==> src/rtl/mole_pkg.sv <==
// Shared types and score-band helpers for the whack-a-mole round scheduler.
package mole_pkg;

  typedef enum logic [2:0] {
    IDLE  = 3'd0,
    ARM   = 3'd1,
    ISSUE = 3'd2,
    WAIT  = 3'd3,
    GAP   = 3'd4,
    OVER  = 3'd5
  } phase_t;

  localparam logic [7:0] BAND_LO  = 8'd5;
  localparam logic [7:0] BAND_MID = 8'd10;
  localparam logic [7:0] BAND_HI  = 8'd20;

  localparam logic [3:0] ARM_TICKS = 4'd3;

  // Rounds get shorter and busier as the score climbs.
  function automatic logic [3:0] window_ticks(input logic [7:0] score);
    if (score < BAND_LO)       return 4'd5;
    else if (score < BAND_MID) return 4'd4;
    else if (score < BAND_HI)  return 4'd3;
    else                       return 4'd2;
  endfunction

  function automatic logic [2:0] lit_count(input logic [7:0] score);
    if (score < BAND_LO)       return 3'd1;
    else if (score < BAND_MID) return 3'd2;
    else if (score < BAND_HI)  return 3'd3;
    else                       return 3'd4;
  endfunction

endpackage

==> src/rtl/mole_tick_gen.sv <==
// Free-running prescaler: one-cycle tick strobe every TICK_DIV clk cycles.
module mole_tick_gen #(
  parameter int TICK_DIV = 1000
) (
  input  logic clk,
  input  logic rst_n,
  output logic tick
);

  localparam int CW = $clog2(TICK_DIV);
  localparam logic [CW-1:0] LAST = CW'(TICK_DIV - 1);

  logic [CW-1:0] cnt;

  always_ff @(posedge clk or negedge rst_n) begin
    if (!rst_n)           cnt <= '0;
    else if (cnt == LAST) cnt <= '0;
    else                  cnt <= cnt + CW'(1);
  end

  assign tick = (cnt == LAST);

endmodule

==> src/rtl/mole_round_sched.sv <==
// Round scheduler for the whack-a-mole game: arms, issues rounds, scores, tracks lives.
// Define MOLE_WRONG_PENALTY_EN to make a wrong press in WAIT cost a life.
module mole_round_sched
  import mole_pkg::*;
#(
  parameter int TICK_DIV   = 1000,
  parameter int GAME_TICKS = 60,
  parameter int LIVES      = 3,
  parameter int GAP_TICKS  = 1
) (
  input  logic       clk,
  input  logic       rst_n,
  input  logic       start,
  input  logic       hit,
  input  logic       wrong,
  output logic       round_req,
  output logic       round_active,
  output logic [2:0] num_lit,
  output logic [7:0] score,
  output logic [7:0] high_score,
  output logic [1:0] lives,
  output logic       game_end,
  output logic [2:0] phase
);

`ifdef MOLE_WRONG_PENALTY_EN
  localparam bit PENALTY_EN = 1'b1;
`else
  localparam bit PENALTY_EN = 1'b0;
`endif

  localparam logic [1:0]  LIVES_INIT = 2'(LIVES);
  localparam logic [15:0] GAME_INIT  = 16'(GAME_TICKS);
  localparam logic [3:0]  GAP_INIT   = 4'(GAP_TICKS);

  logic tick;

  mole_tick_gen #(.TICK_DIV(TICK_DIV)) u_tick_gen (
    .clk  (clk),
    .rst_n(rst_n),
    .tick (tick)
  );

  phase_t      state, state_nxt;
  logic        start_q;
  logic [7:0]  score_r, score_nxt;
  logic [7:0]  high_r, high_nxt;
  logic [1:0]  lives_r, lives_nxt;
  logic [15:0] gtmr, gtmr_nxt;
  logic [3:0]  ptmr, ptmr_nxt;
  logic        start_rise, game_tick, game_expire, miss;

  assign start_rise = start & ~start_q;

  always_ff @(posedge clk or negedge rst_n) begin
    if (!rst_n) begin
      state   <= IDLE;
      start_q <= 1'b0;
      score_r <= 8'd0;
      high_r  <= 8'd0;
      lives_r <= LIVES_INIT;
      gtmr    <= 16'd0;
      ptmr    <= 4'd0;
    end else begin
      state   <= state_nxt;
      start_q <= start;
      score_r <= score_nxt;
      high_r  <= high_nxt;
      lives_r <= lives_nxt;
      gtmr    <= gtmr_nxt;
      ptmr    <= ptmr_nxt;
    end
  end

  // ptmr is shared: ARM delay, round window and GAP delay never overlap.
  always_comb begin
    state_nxt   = state;
    score_nxt   = score_r;
    high_nxt    = high_r;
    lives_nxt   = lives_r;
    gtmr_nxt    = gtmr;
    ptmr_nxt    = ptmr;
    miss        = 1'b0;
    game_tick   = tick && (state == ISSUE || state == WAIT || state == GAP);
    game_expire = game_tick && (gtmr == 16'd1);
    if (game_tick) gtmr_nxt = gtmr - 16'd1;

    case (state)
      IDLE, OVER: begin
        if (start_rise) begin
          state_nxt = ARM;
          score_nxt = 8'd0;
          lives_nxt = LIVES_INIT;
          gtmr_nxt  = GAME_INIT;
          ptmr_nxt  = ARM_TICKS;
        end
      end
      ARM: begin
        if (tick) begin
          ptmr_nxt = ptmr - 4'd1;
          if (ptmr == 4'd1) state_nxt = ISSUE;
        end
      end
      ISSUE: begin
        ptmr_nxt  = window_ticks(score_r);
        state_nxt = WAIT;
      end
      WAIT: begin
        if (hit) begin
          if (score_r != 8'hFF) score_nxt = score_r + 8'd1;
          state_nxt = GAP;
          ptmr_nxt  = GAP_INIT;
        end else begin
          miss = (tick && ptmr == 4'd1) || (PENALTY_EN && wrong);
          if (tick) ptmr_nxt = ptmr - 4'd1;
          if (miss) begin
            lives_nxt = lives_r - 2'd1;
            if (lives_r == 2'd1) begin
              state_nxt = OVER;
            end else begin
              state_nxt = GAP;
              ptmr_nxt  = GAP_INIT;
            end
          end
        end
      end
      GAP: begin
        if (GAP_INIT == 4'd0) begin
          state_nxt = ISSUE;
        end else if (tick) begin
          ptmr_nxt = ptmr - 4'd1;
          if (ptmr == 4'd1) state_nxt = ISSUE;
        end
      end
      default: state_nxt = IDLE;
    endcase

    if (game_expire) state_nxt = OVER;
    if (state_nxt == OVER && state != OVER && score_nxt > high_r) high_nxt = score_nxt;
  end

  assign round_req    = (state == ISSUE);
  assign round_active = (state == WAIT);
  assign game_end     = (state == OVER);
  assign phase        = state;
  assign score        = score_r;
  assign high_score   = high_r;
  assign lives        = lives_r;
  assign num_lit      = lit_count(score_r);

endmodule

==> config.mk <==
export PLATFORM = ihp-sg13g2
export DESIGN_NAME = mole_round_sched
export DESIGN_NICKNAME = d
export VERILOG_FILES = /design/src/rtl/mole_pkg.sv /design/src/rtl/mole_tick_gen.sv /design/src/rtl/mole_round_sched.sv
export SDC_FILE = /design/constraint.sdc
export NUM_CORES = 1
export LEC_CHECK = 0
export BUFFER_PORTS_ARGS = -buffer_cell sg13g2_buf_2
export CORE_MARGIN = 20
export CORE_UTILIZATION = 45
export DETAILED_ROUTE_END_ITERATION = 10
export PLACE_DENSITY = 0.71
export SYNTH_ARGS = -nofsm -noshare
export SYNTH_HDL_FRONTEND = slang
export SYNTH_SLANG_ARGS = --single-unit
export TNS_END_PERCENT = 30
==> constraint.sdc <==
create_clock -name clk -period 2.1 [get_ports clk]
set_input_delay 0.105 -clock clk [delete_from_list [all_inputs] [get_ports clk]]
set_output_delay 0.105 -clock clk [all_outputs]
set_load 0.01 [all_outputs]
After elaboration in Yosys (flattened, before gate mapping)
Cells that the tools add are included.
{"block": "word_totals", "reg_bits": 52, "in_bits": 5, "out_inout_bits": 27}
{"block": "op_classes", "n_addsub": 5, "magnitude_cmp": 4, "eq_ne": 15, "mux": 32, "bitwise": 2, "reduce_logical": 14}
{"op": "2-to-1 mux 16 bit", "n": 3}
{"op": "2-to-1 mux 3 bit", "n": 11}
{"op": "2-to-1 mux 8 bit", "n": 3}
{"op": "2-to-1 mux 4 bit", "n": 5}
{"op": "== test 16 x 1 -> 1 bit, second input constant", "n": 1}
{"op": "case mux 4 bit (4 select lines)", "n": 1}
{"op": "case mux 8 bit (2 select lines)", "n": 1}
{"op": "subtractor 16 x 1 -> 16 bit, second input constant", "n": 1}
{"op": "case mux 3 bit (4 select lines)", "n": 1}
{"op": "adder 10 x 1 -> 10 bit, second input constant", "n": 1}
{"op": "== test 10 bit, second input constant", "n": 1}
{"op": "2-to-1 mux 10 bit", "n": 1}
{"op": "== test 3 bit, second input constant", "n": 3}
{"op": "adder 8 x 1 -> 8 bit, second input constant", "n": 1}
{"op": "> comparator 8 bit", "n": 1}
{"op": "less-than comparator 8 x 3 -> 1 bit, second input constant", "n": 1}
{"op": "less-than comparator 8 x 4 -> 1 bit, second input constant", "n": 1}
{"op": "less-than comparator 8 x 5 -> 1 bit, second input constant", "n": 1}
{"op": "!= test 8 bit, second input constant", "n": 1}
{"op": "== test 3 x 2 -> 1 bit, second input constant", "n": 2}
{"op": "2-to-1 mux 2 bit", "n": 3}
{"op": "logical AND 1 bit", "n": 5}
{"op": "== test 4 x 1 -> 1 bit, second input constant", "n": 1}
{"op": "!= test 2 bit, second input constant", "n": 2}
{"op": "other kinds (17)", "n": 20}

Longest topological paths before layout
Gate-level depths: netlist of run 1.
{"block": "depth", "ltp_word": 9, "ltp_mapped": 12, "depth_no_buf": 9}

Hierarchy
Synthesis of run 1 repeated with hierarchy kept, for this count alone.
{"block": "hier_totals", "hier_cells": 426, "area_unflattened_um2": 6036.2}
{"mod": "mole_round_sched", "instances": 1, "cells_per_inst": 368, "area_each_um2": 5080.0, "seq_area_each_um2": 2057.5}
{"mod": "mole_tick_gen", "instances": 1, "cells_per_inst": 58, "area_each_um2": 956.2, "seq_area_each_um2": 489.9}

Worst setup path after synthesis of run 1
Ideal clock, no wire load.
{"block": "synth_path", "path_type": "register -> register", "from": "register u_tick_gen.cnt[0]", "to": "register high_r[0] (netlist: high_score[0])", "t_arrival_ps": 1580, "required_ps": 1978, "setup_slack_ps": 398, "stages_incl_launch_ff": 12, "n_path_buf": 2, "synth_period_minus_slack_ps": 1702, "cell_sequence": "dfrbpq_1 nand3_1 nor4_2 buf_8 nand2_1 nor4_2 nor3_1 nor2_2 nand3_1 o21ai_1 buf_4 mux2_1"}
{"block": "synth_via", "elab_chain_cells": 9, "elab_cells_between_ends": 12}
{"item": "start, declared", "line_no": "mole_tick_gen.sv:13", "rtl": "logic [CW-1:0] cnt;"}
{"item": "start signal, assigned", "line_no": "mole_tick_gen.sv:18", "rtl": "else cnt <= cnt + CW'(1);"}
{"item": "== test 10 bit *", "line_no": "mole_tick_gen.sv:21", "rtl": "assign tick = (cnt == LAST);"}
{"item": "logical AND 1 bit", "line_no": "mole_round_sched.sv:114", "rtl": "miss = (tick && ptmr == 4'd1) || (PENALTY_EN && wrong);"}
{"item": "2-to-1 mux 3 bit", "line_no": "mole_round_sched.sv:116", "rtl": "if (miss) begin"}
{"item": "2-to-1 mux 3 bit", "line_no": "mole_round_sched.sv:109", "rtl": "if (hit) begin"}
{"item": "case mux 3 bit (4 select lines)", "line_no": "mole_round_sched.sv:88", "rtl": "case (state)"}
{"item": "2-to-1 mux 3 bit *", "line_no": "mole_round_sched.sv:138", "rtl": "if (game_expire) state_nxt = OVER;"}
{"item": "== test 3 bit *", "line_no": "mole_round_sched.sv:139", "rtl": "if (state_nxt == OVER && state != OVER && score_nxt > high_r) high_nxt = score_nxt;"}
{"item": "logical AND 1 bit * (2 in a row)", "line_no": "mole_round_sched.sv:139"}
{"item": "end signal, assigned", "line_no": "mole_round_sched.sv:68", "rtl": "high_r <= high_nxt;"}
{"item": "end, declared", "line_no": "mole_round_sched.sv:47", "rtl": "logic [7:0] high_r, high_nxt;"}
Every way passes the cells marked *; elsewhere a longest branch is shown, timed or not.
A chain may end at the register's enable or synchronous reset.

Final worst setup path of run 1
{"block": "layout_path", "from": "input port start", "to": "register high_r[0] (netlist: high_score[0])"}
{"block": "layout_via", "elab_cells_between_ends": 10}
{"item": "start, declared", "line_no": "mole_round_sched.sv:13", "rtl": "input logic start,"}
{"item": "bitwise AND 1 bit", "line_no": "mole_round_sched.sv:53", "rtl": "assign start_rise = start & ~start_q;"}
{"item": "2-to-1 mux 8 bit", "line_no": "mole_round_sched.sv:90", "rtl": "if (start_rise) begin"}
{"item": "case mux 8 bit (2 select lines)", "line_no": "mole_round_sched.sv:88"}
{"item": "net score_nxt[5]", "line_no": "mole_round_sched.sv:46", "rtl": "logic [7:0] score_r, score_nxt;"}
{"item": "> comparator 8 bit", "line_no": "mole_round_sched.sv:139"}
{"item": "logical AND 1 bit", "line_no": "mole_round_sched.sv:139"}
The timed path passes the listed nets, and every way through them passes these cells.

==> impl_metrics.toml, run 1 <==
[cts]
cts_buffers = 9
ctsRootBufferMaster = "buf_4"
htreeDepth = 3
clock_sink_count = 52
clk_latency_ps = 230
clk_pin_slew_ps = 50
cts_max_path_buffers = 2
cts_tree = "done"

[sta]
hold_viol = 0
finalSetupTns_ps = 0
worst_pin_slew_ps = 295.2
slew_viol_final = 0
fmax_ghz = 0.5148
finalCritPeriodShare_pct = 92.50
timing.hold.ws_ps = 94.80
relSlewSlack_pct = 88.23
post-route-min-period_ps = 1942
setup_viol = 0
final.setup_skew_ps = 4.120
setup_slack_ps = 157.6
rsz0062_at_grt = "false"
drv_fanout = 0

[power]
p_clk_share_pct = 21.4
leakage_nw = 374.0
power_density_nw_per_um2 = 291.4
combPwrFrac_pct = 3.4
swShare_pct = 14.78
ir_drop_uv = 3788
intPower_w = 0.001498
seq_power_share_pct = 75.2
power_switching_w = 0.0002597

[die]
pin_count = 32
tap_cells = 0
die_h_microns = 150.6
row_count = 28
fp.coreArea_sq_um = 11630
die_area_sq_um = 22670
initial_core_util_pct = 47.27
die_w_microns = 150.6

[drt]
drt_first_pass_iters = 4
vias = 2626
ant_nets = 0
drc_errors = 0
via_per_inst = 6.313
drt_iter0_drc = 168
wl_per_cell_microns = 23.06
routed_wl_mm = 9.595

[run_status]
status = "completed"

[yosys]
synth_cells = 348
synth_cell_types = 40
ys_seq_area_share_pct = 46.32
synth_top_area_share_pct = 46.32
avgSynthCellArea_sq_um = 15.80
ys.flop_type = "dfrbpq_1"
yosysWarnings = 1
syn_area_sq_um = 5499
synth-compound-area-share_pct = 14.65
yosys.area.top_type = "dfrbpq_1"
synth_seq_cells = 52
yosys.area_share.xor_xnor_pct = 4.751
synth_area_leaders = "dfrbpq_1 (46%), o21ai_1 (6.6%), nor2_1 (4.6%), nand2_1 (3.4%), a21oi_1 (3.1%)"
synthMuxAreaShare_pct = 2.672
syn_nets = 353
yosys.area_share.simple_pct = 25.83
synth_comb_area_leader = "simple AND/OR/NAND/NOR gates"

[worst_setup_path]
cp.arrival_ps = 2060
cp-end-kind = "flop"
crit_required_ps = 2220
critPathLaunchType = "primary input"
crit_path_max_fanout = 8
crit_type = "in -> reg"

[global_routing]
grt_pass1_vias = 2663
grt_use_total_pct = 6.044
antenna_found_initial = 0
grt_max_degree = 9
grt_first_pass_wirelength_mm = 15.71
overflow = 0

[min_path]
hold_path_class = "in -> async"

[place]
dp_hpwl_mm = 7.476
portBuffers = 30
dp_cells = 398
post-place-ws_ps = 89.16
placed_area_sq_um = 5824
place.gp.congestion = 0.5102

[cells_and_area]
fill_cells = 685
drive_above_1_share_pct = 14.42
final_cell_area_sq_um = 6031
finalNetCount = 419
syn_to_final_growth_pct = 9.667
final_cells = 416
antenna_cells = 0

[run]
cap_violations = 0
critical path, stage by stage:
cell and delay (ps):
dlygate4sd3_1 340, buf_2 70, nand2b_1 220, nor4_1 210, a21o_1 220, a21oi_2 140, a221oi_1 180, o21ai_1 90
nor2_1 100, o21ai_1 110, buf_2 120, mux2_1 130
power by group through the flow:
| stage | clock network, W | logic [W] | registers [W] |
|---|---|---|---|
| after floorplan | 0 | 0.0000269 | 0.00134 |
| after global placement | 0 | 0.0000575 | 0.00134 |
| after detailed placement | 0 | 0.0000585 | 0.00134 |
| after CTS | 0.000396 | 0.0000602 | 0.00132 |
| after global routing | 0.000423 | 0.0000663 | 0.00132 |
| final | 0.000377 | 0.0000591 | 0.00132 |
placed cells by master, fill, tap and decap left out, types with 7 or more instances in the layout:
cell	synthesis	final
o21ai_1	40	40
or2_1	12	12
a21oi_1	19	19
nand3_1	15	15
inv_1	24	28
nor3_1	9	9
nor2_1	35	35
buf_1	3	34
xor2_1	10	10
a221oi_1	7	7
mux2_1	7	7
buf_2	4	32
nand2b_1	7	7
nand2_1	26	26
and2_1	7	7
nor2b_1	9	9
a21o_1	7	7
dfrbpq_1	52	49
xnor2_1	8	8
buf_4	2	9
stage by stage:
step | total power, W | utilization [%]
after floorplan | 0.001365 | -
after global placement | 0.001395 | 50.06
after detailed placement | 0.001397 | 50.06
after CTS | 0.001777 | 51.51
after global routing | 0.001810 | 51.84
final | 0.001758 | 51.84
Yosys cell counts, types with 3 or more instances:
cell / instances
nand4_1: 5
nor2_1: 35
buf_1: 3
a21oi_1: 19
and3_1: 5
nor2b_1: 9
mux2_1: 7
nand2b_1: 7
nor3_1: 9
xnor2_1: 8
a221oi_1: 7
and2_1: 7
dfrbpq_1: 52
or2_1: 12
a21o_1: 7
a22oi_1: 6
nand3b_1: 4
nor3_2: 4
o21ai_1: 40
inv_1: 24
or2_2: 3
xor2_1: 10
buf_2: 4
nand3_1: 15
nand2_1: 26
cell families after synthesis:
group                  after synthesis
AND/OR/NAND/NOR                    153
flip-flops                          52
buffers and inverters               37
AO/OA/AOI/OAI                       80
multiplexers                         8
XOR/XNOR                            18
sequential cells by signal (all words and copies together) (netlist names):
register        flops
gtmr               16
u_tick_gen.cnt     10
high_score          8
score               8
ptmr                4
phase               3
lives               2
start_q             1
layout make-up:
type	count	area, sq um	share of cell area, %
multi-input cells	259	2635	43.68
flip-flops and latches	52	2553	42.33
repair buffers	67	553.4	9.176
inverters	25	137.9	2.286
clock buffers	9	130.6	2.166
clock inverters	4	21.77	0.3610
metal layers:
metal / vias up / track usage [%] / wire, microns
Metal1: 1376 / - / -
Metal2: 1196 / 15.07 / 5087
Metal3: 54 / 9.707 / 4262
Metal4: 0 / 0.02070 / 245
Metal5: - / 0 / 0
repair_timing:
item / CTS / global route
hold endpoints to repair: 1 / 0
gates resized for setup: 0 / 4
endpoints found under the setup margin: 0 / 6
hold buffers: 1 / 0
setup buffers: 0 / 4
worst paths after layout:
| check | slack (ps) | endpoint | depth (start not counted) | from |
|---|---|---|---|---|
| max | 160 | high_score[0] | 12 | start |
| min | 90 | high_score[6] | 1 | rst_n |
| max reg2reg | 210 | high_score[0] | 10 | score[6] |
| min reg2reg | 300 | u_tick_gen.cnt[0] | 1 | u_tick_gen.cnt[0] |
| max in group asynchronous | 1440 | phase[2] | 3 | rst_n |
| min in group clk | 170 | lives[0] | 4 | hit |
No activity file was read; power rests on OpenSTA's default activity.
==> run 2: changes to the inputs <==
CELL_PAD_IN_SITES_DETAIL_PLACEMENT = 0   (was unset)
CELL_PAD_IN_SITES_GLOBAL_PLACEMENT = 1   (was unset)
CORE_ASPECT_RATIO = 1.4   (was unset)
PLACE_DENSITY = 0.84   (was 0.71)
==> impl_metrics.toml, run 2 (synthesis results as in run 1) <==
[run_status]
status = "completed"

[place]
dp_hpwl_mm = 7.550
portBuffers = 30
place.gp.congestion = 0.4898
dp_cells = 400

[sta]
finalSetupTns_ps = 0
final.setup_skew_ps = 6.764
slew_viol_final = 0
drv_fanout = 0
rsz0062_at_grt = "false"
post-route-min-period_ps = 1902
fmax_ghz = 0.5258
hold_viol = 0
setup_viol = 0
relSlewSlack_pct = 88.03
finalCritPeriodShare_pct = 90.57
worst_pin_slew_ps = 300.0

[worst_setup_path]
regToRegSetupSlack_ps = 200
timing.rr.start = "u_tick_gen.cnt[0]"
cp-end-kind = "flop"
crit_required_ps = 2210
r2r-end = "high_score[2]"
crit_type = "in -> reg"
rr_worst_depth = 12
critPathLaunchType = "primary input"
crit_path_max_fanout = 6
cp.arrival_ps = 2020

[global_routing]
grt_use_total_pct = 6.087
overflow = 0
grt_first_pass_wirelength_mm = 15.76
grt_pass1_vias = 2596
grt_max_degree = 9
antenna_found_initial = 0

[die]
fp.coreArea_sq_um = 11620
row_count = 33
pin_count = 32
initial_core_util_pct = 47.34
tap_cells = 0
die_area_sq_um = 22790
die_h_microns = 170.8
die_w_microns = 133.4

[power]
ir_drop_uv = 2465
power_switching_w = 0.0002626
seq_power_share_pct = 75.1
combPwrFrac_pct = 3.4
intPower_w = 0.001498
p_clk_share_pct = 21.5
power_density_nw_per_um2 = 291.7
swShare_pct = 14.91
leakage_nw = 368.1

[cells_and_area]
multi_input_area_sq_um = 2642
antenna_cells = 0
finalNetCount = 419
final_common_cell = "dfrbpq_1"
final_cells = 416
mostFrequentLayoutCells = "dfrbpq_1 (52), o21ai_1 (40), nor2_1 (35)"
reg_top3 = "gtmr (16), u_tick_gen.cnt (10)"
top_register = "gtmr"
largest_reg_flops = 16
drive_above_1_share_pct = 14.42
fill_cells = 697
seqCellArea_sq_um = 2547
syn_to_final_growth_pct = 9.766

[drt]
routed_wl_mm = 9.561
wl_metal2_mm = 5.563
dr_wl_metal3_mm = 3.790
ant_nets = 0
drt_iter0_drc = 198
drc_errors = 0
dr_wl_metal4_microns = 206
wl_per_cell_microns = 22.98
drt_first_pass_iters = 4
via_per_inst = 6.238
vias = 2595

[cts]
cts_max_path_buffers = 2
htreeDepth = 3
ctsRootBufferMaster = "buf_4"
clock_sink_count = 52
clk_latency_ps = 230
clk_pin_slew_ps = 50
cts_tree = "done"
cts_buffers = 9

[min_path]
hold_path_class = "in -> async"

[run]
cap_violations = 0
-- run 2: cell count changes in the layout (fill, tap and decap cells not counted) --
cell,previous run,this run
dfrbpq_1,49,52
buf_2,32,34
dfrbpq_2,3,0
nor3_2,4,5
buf_1,34,32
nor3_1,9,8
-- run 2: worst max-delay path, cell delays in order --
cell	delay, ps
dlygate4sd3_1	350
buf_2	70
nand2b_1	150
o21ai_1	170
a21o_1	240
a21oi_2	130
a221oi_1	210
o21ai_1	100
nor2_1	110
o21ai_1	90
buf_2	140
mux2_1	150
-- run 2: what timing repair did --
item                       CTS  global route
resized for setup            0             3
setup endpoints to repair    0             6
setup buffers                0             2
hold buffers                 1             0
hold endpoints to repair     1             0
-- run 2: how the worst max path moves through the flow --
stage,startpoint,endpoint,slack (ps),depth (start not counted)
2_1_floorplan,u_tick_gen.cnt[0],high_score[0],400,11
4_1_cts,phase[0],high_score[2],100,11
3_5_place_dp,phase[0],high_score[2],130,11
3_3_place_gp,phase[0],high_score[5],170,11
6_report,start,high_score[2],200,12
5_1_grt,phase[0],high_score[2],2,13
-- run 2: per-stage QoR --
step           power (W)  hold WS [ps]  utilization, %  setup WS (ps)  cell area [sq um]
6_report        0.001761         84.87           51.97          198.0               6037
5_1_grt         0.001819         64.37           51.97          2.355               6037
4_1_cts         0.001771         79.33           51.75          102.6               6011
3_5_place_dp    0.001398         206.3           50.30          131.6               5842
3_3_place_gp    0.001397         204.2           50.30          171.1               5842
2_1_floorplan   0.001365         137.2               -          397.9               5499
-- run 2: per-layer routing --
layer   global-route usage (%)  up-vias  part of all wire, %
Metal1                       -     1377                    -
Metal2                   17.28     1179                   58
Metal3                   8.213       39                   40
Metal4                 0.08407        0                  2.2
Metal5                       0        -                    0
-- run 2: power by group through the flow --
stage          Sequential (W)  Combinational, W  Clock (W)
6_report              0.00132         0.0000601   0.000379
3_5_place_dp          0.00134         0.0000594          0
5_1_grt               0.00132         0.0000681   0.000431
3_3_place_gp          0.00134         0.0000586          0
2_1_floorplan         0.00134         0.0000269          0
4_1_cts               0.00132         0.0000609   0.000390
-- run 2: area by class of cell --
class | instances | share of cell area (%)
multi-input combinational | 259 | 43.76
sequential | 52 | 42.20
timing repair buffer | 67 | 9.228
inverter | 25 | 2.284
clock buffer | 9 | 2.164
clock inverter | 4 | 0.3607
==> run 3: changes to the inputs <==
CORE_UTILIZATION = 47   (was 45)
GPL_ROUTABILITY_DRIVEN = 0   (was unset)
PLACE_DENSITY = 0.87   (was 0.84)
==> impl_metrics.toml, run 3 (synthesis results as in run 1) <==
[die]
die_h_microns = 168.0
tap_cells = 0
die_w_microns = 131.4
initial_core_util_pct = 48.34
row_count = 33
die_area_sq_um = 22080
fp.coreArea_sq_um = 11380
pin_count = 32

[drt]
dr_wl_metal4_microns = 157
routed_wl_mm = 9.481
wl_per_cell_microns = 22.90
ant_nets = 0
dr_wl_metal3_mm = 3.780
vias = 2577
drt_iter0_drc = 108
drc_errors = 0
drt_first_pass_iters = 4
via_per_inst = 6.225
wl_metal2_mm = 5.543

[cells_and_area]
largest_reg_flops = 16
drive_above_1_share_pct = 13.53
finalNetCount = 417
multi_input_area_sq_um = 2635
syn_to_final_growth_pct = 9.271
mostFrequentLayoutCells = "dfrbpq_1 (52), o21ai_1 (40), nor2_1 (35)"
final_cell_area_sq_um = 6009
seqCellArea_sq_um = 2547
fin_util_pct = 52.82
reg_top3 = "gtmr (16), u_tick_gen.cnt (10)"
top_register = "gtmr"
final_common_cell = "dfrbpq_1"
fill_cells = 674
antenna_cells = 0

[global_routing]
grt_use_total_pct = 6.089
grt_pass1_vias = 2521
overflow = 0
grt_first_pass_wirelength_mm = 15.45
antenna_found_initial = 0
grt_max_degree = 9

[sta]
finalCritPeriodShare_pct = 91.56
final.setup_skew_ps = 9.757
hold_viol = 0
slew_viol_final = 0
setup_viol = 0
relSlewSlack_pct = 87.96
fmax_ghz = 0.5201
setup_slack_ps = 177.3
worst_pin_slew_ps = 301.9
rsz0062_at_grt = "false"
drv_fanout = 0
finalSetupTns_ps = 0
post-route-min-period_ps = 1923

[worst_setup_path]
cp-end-kind = "flop"
regToRegSetupSlack_ps = 180
cp.arrival_ps = 2040
path_buf_inv = 1
cp_slowest_cell = "dfrbpq_1"
crit_required_ps = 2220
path_cells = "and4_1 > nand2b_1 > a221oi_1 > nor2b_1 > o21ai_1 > a221oi_1 > nor2_1 > o21ai_1 > buf_1 > mux2_1"
rr_worst_depth = 10
max_stage_delay_ps = 250
crit_path_max_fanout = 7
crit_family = "compound AO/OA/AOI/OAI gates"
critPathLaunchType = "flop"
crit_type = "reg -> reg"
worstSetupPathDepth = 10

[cts]
ctsRootBufferMaster = "buf_4"
clk_latency_ps = 240
clk_pin_slew_ps = 60
cts_max_path_buffers = 2
cts_tree = "done"
clock_sink_count = 52
cts_buffers = 9
htreeDepth = 3

[place]
placed_area_sq_um = 5824
portBuffers = 30
post-place-ws_ps = 139.5
dp_hpwl_mm = 7.420

[power]
power_density_nw_per_um2 = 293.5
leakage_nw = 356.5
ir_drop_uv = 2563

[run]
cap_violations = 0

[min_path]
hold_path_class = "in -> async"

[run_status]
status = "completed"
## run 3: cell count changes in the layout (fill, tap and decap cells not counted)
cell    before  now
buf_1       32   33
buf_2       34   31
nor3_1       8    9
nor3_2       5    4
## run 3: routing by layer
layer   global-route usage [%]  up-vias  share of wire, %
Metal2                   17.22     1164                58
Metal1                       -     1375                 -
Metal5                       0        -                 0
Metal4                       0        0               1.7
Metal3                   8.305       38                40
## run 3: layout make-up
type,instances,share of cell area (%)
flip-flops and latches,52,42.39
clock inverters,4,0.3623
repair buffers,65,8.937
clock buffers,9,2.174
inverters,25,2.295
multi-input cells,259,43.84
## run 3: worst reg2reg max path, stage delays in order, from the launching register on
cell	delay [ps]
dfrbpq_1	250
and4_1	250
nand2b_1	100
a221oi_1	230
nor2b_1	150
o21ai_1	60
a221oi_1	190
nor2_1	100
o21ai_1	120
buf_1	160
mux2_1	180
## run 3: power by group
part / internal [W] / total, W / switching, W
Sequential: 0.00131 / 0.00132 / 0.0000101
Combinational: 0.0000217 / 0.0000585 / 0.0000367
Clock: 0.000164 / 0.000384 / 0.000220
## run 3: worst paths after layout
check	start	end
worst min register to register	high_score[7]	high_score[7]
max in group asynchronous	rst_n	gtmr[6]
min in group clk	hit	lives[0]
worst min-delay path	rst_n	gtmr[0]
worst max-delay path	score[6]	high_score[0]
worst max register to register	score[6]	high_score[0]
## run 3: what timing repair did
item                                    4_1_cts  5_1_grt
endpoints found under the setup margin        0        6
gates resized for setup                       0        0
hold buffers                                  1        0
setup buffers                                 0        2
hold endpoints to repair                      1        0
## run 3: through the flow
step / hold slack, ps / cells / power [W]
after global placement: 204.3 / 398 / 0.001395
after CTS: 115.8 / 412 / 0.001776
after detailed placement: 207.7 / 398 / 0.001397
after floorplan: 137.2 / 348 / 0.001365
final: 114.9 / 414 / 0.001764
after global routing: 103.7 / 414 / 0.001815
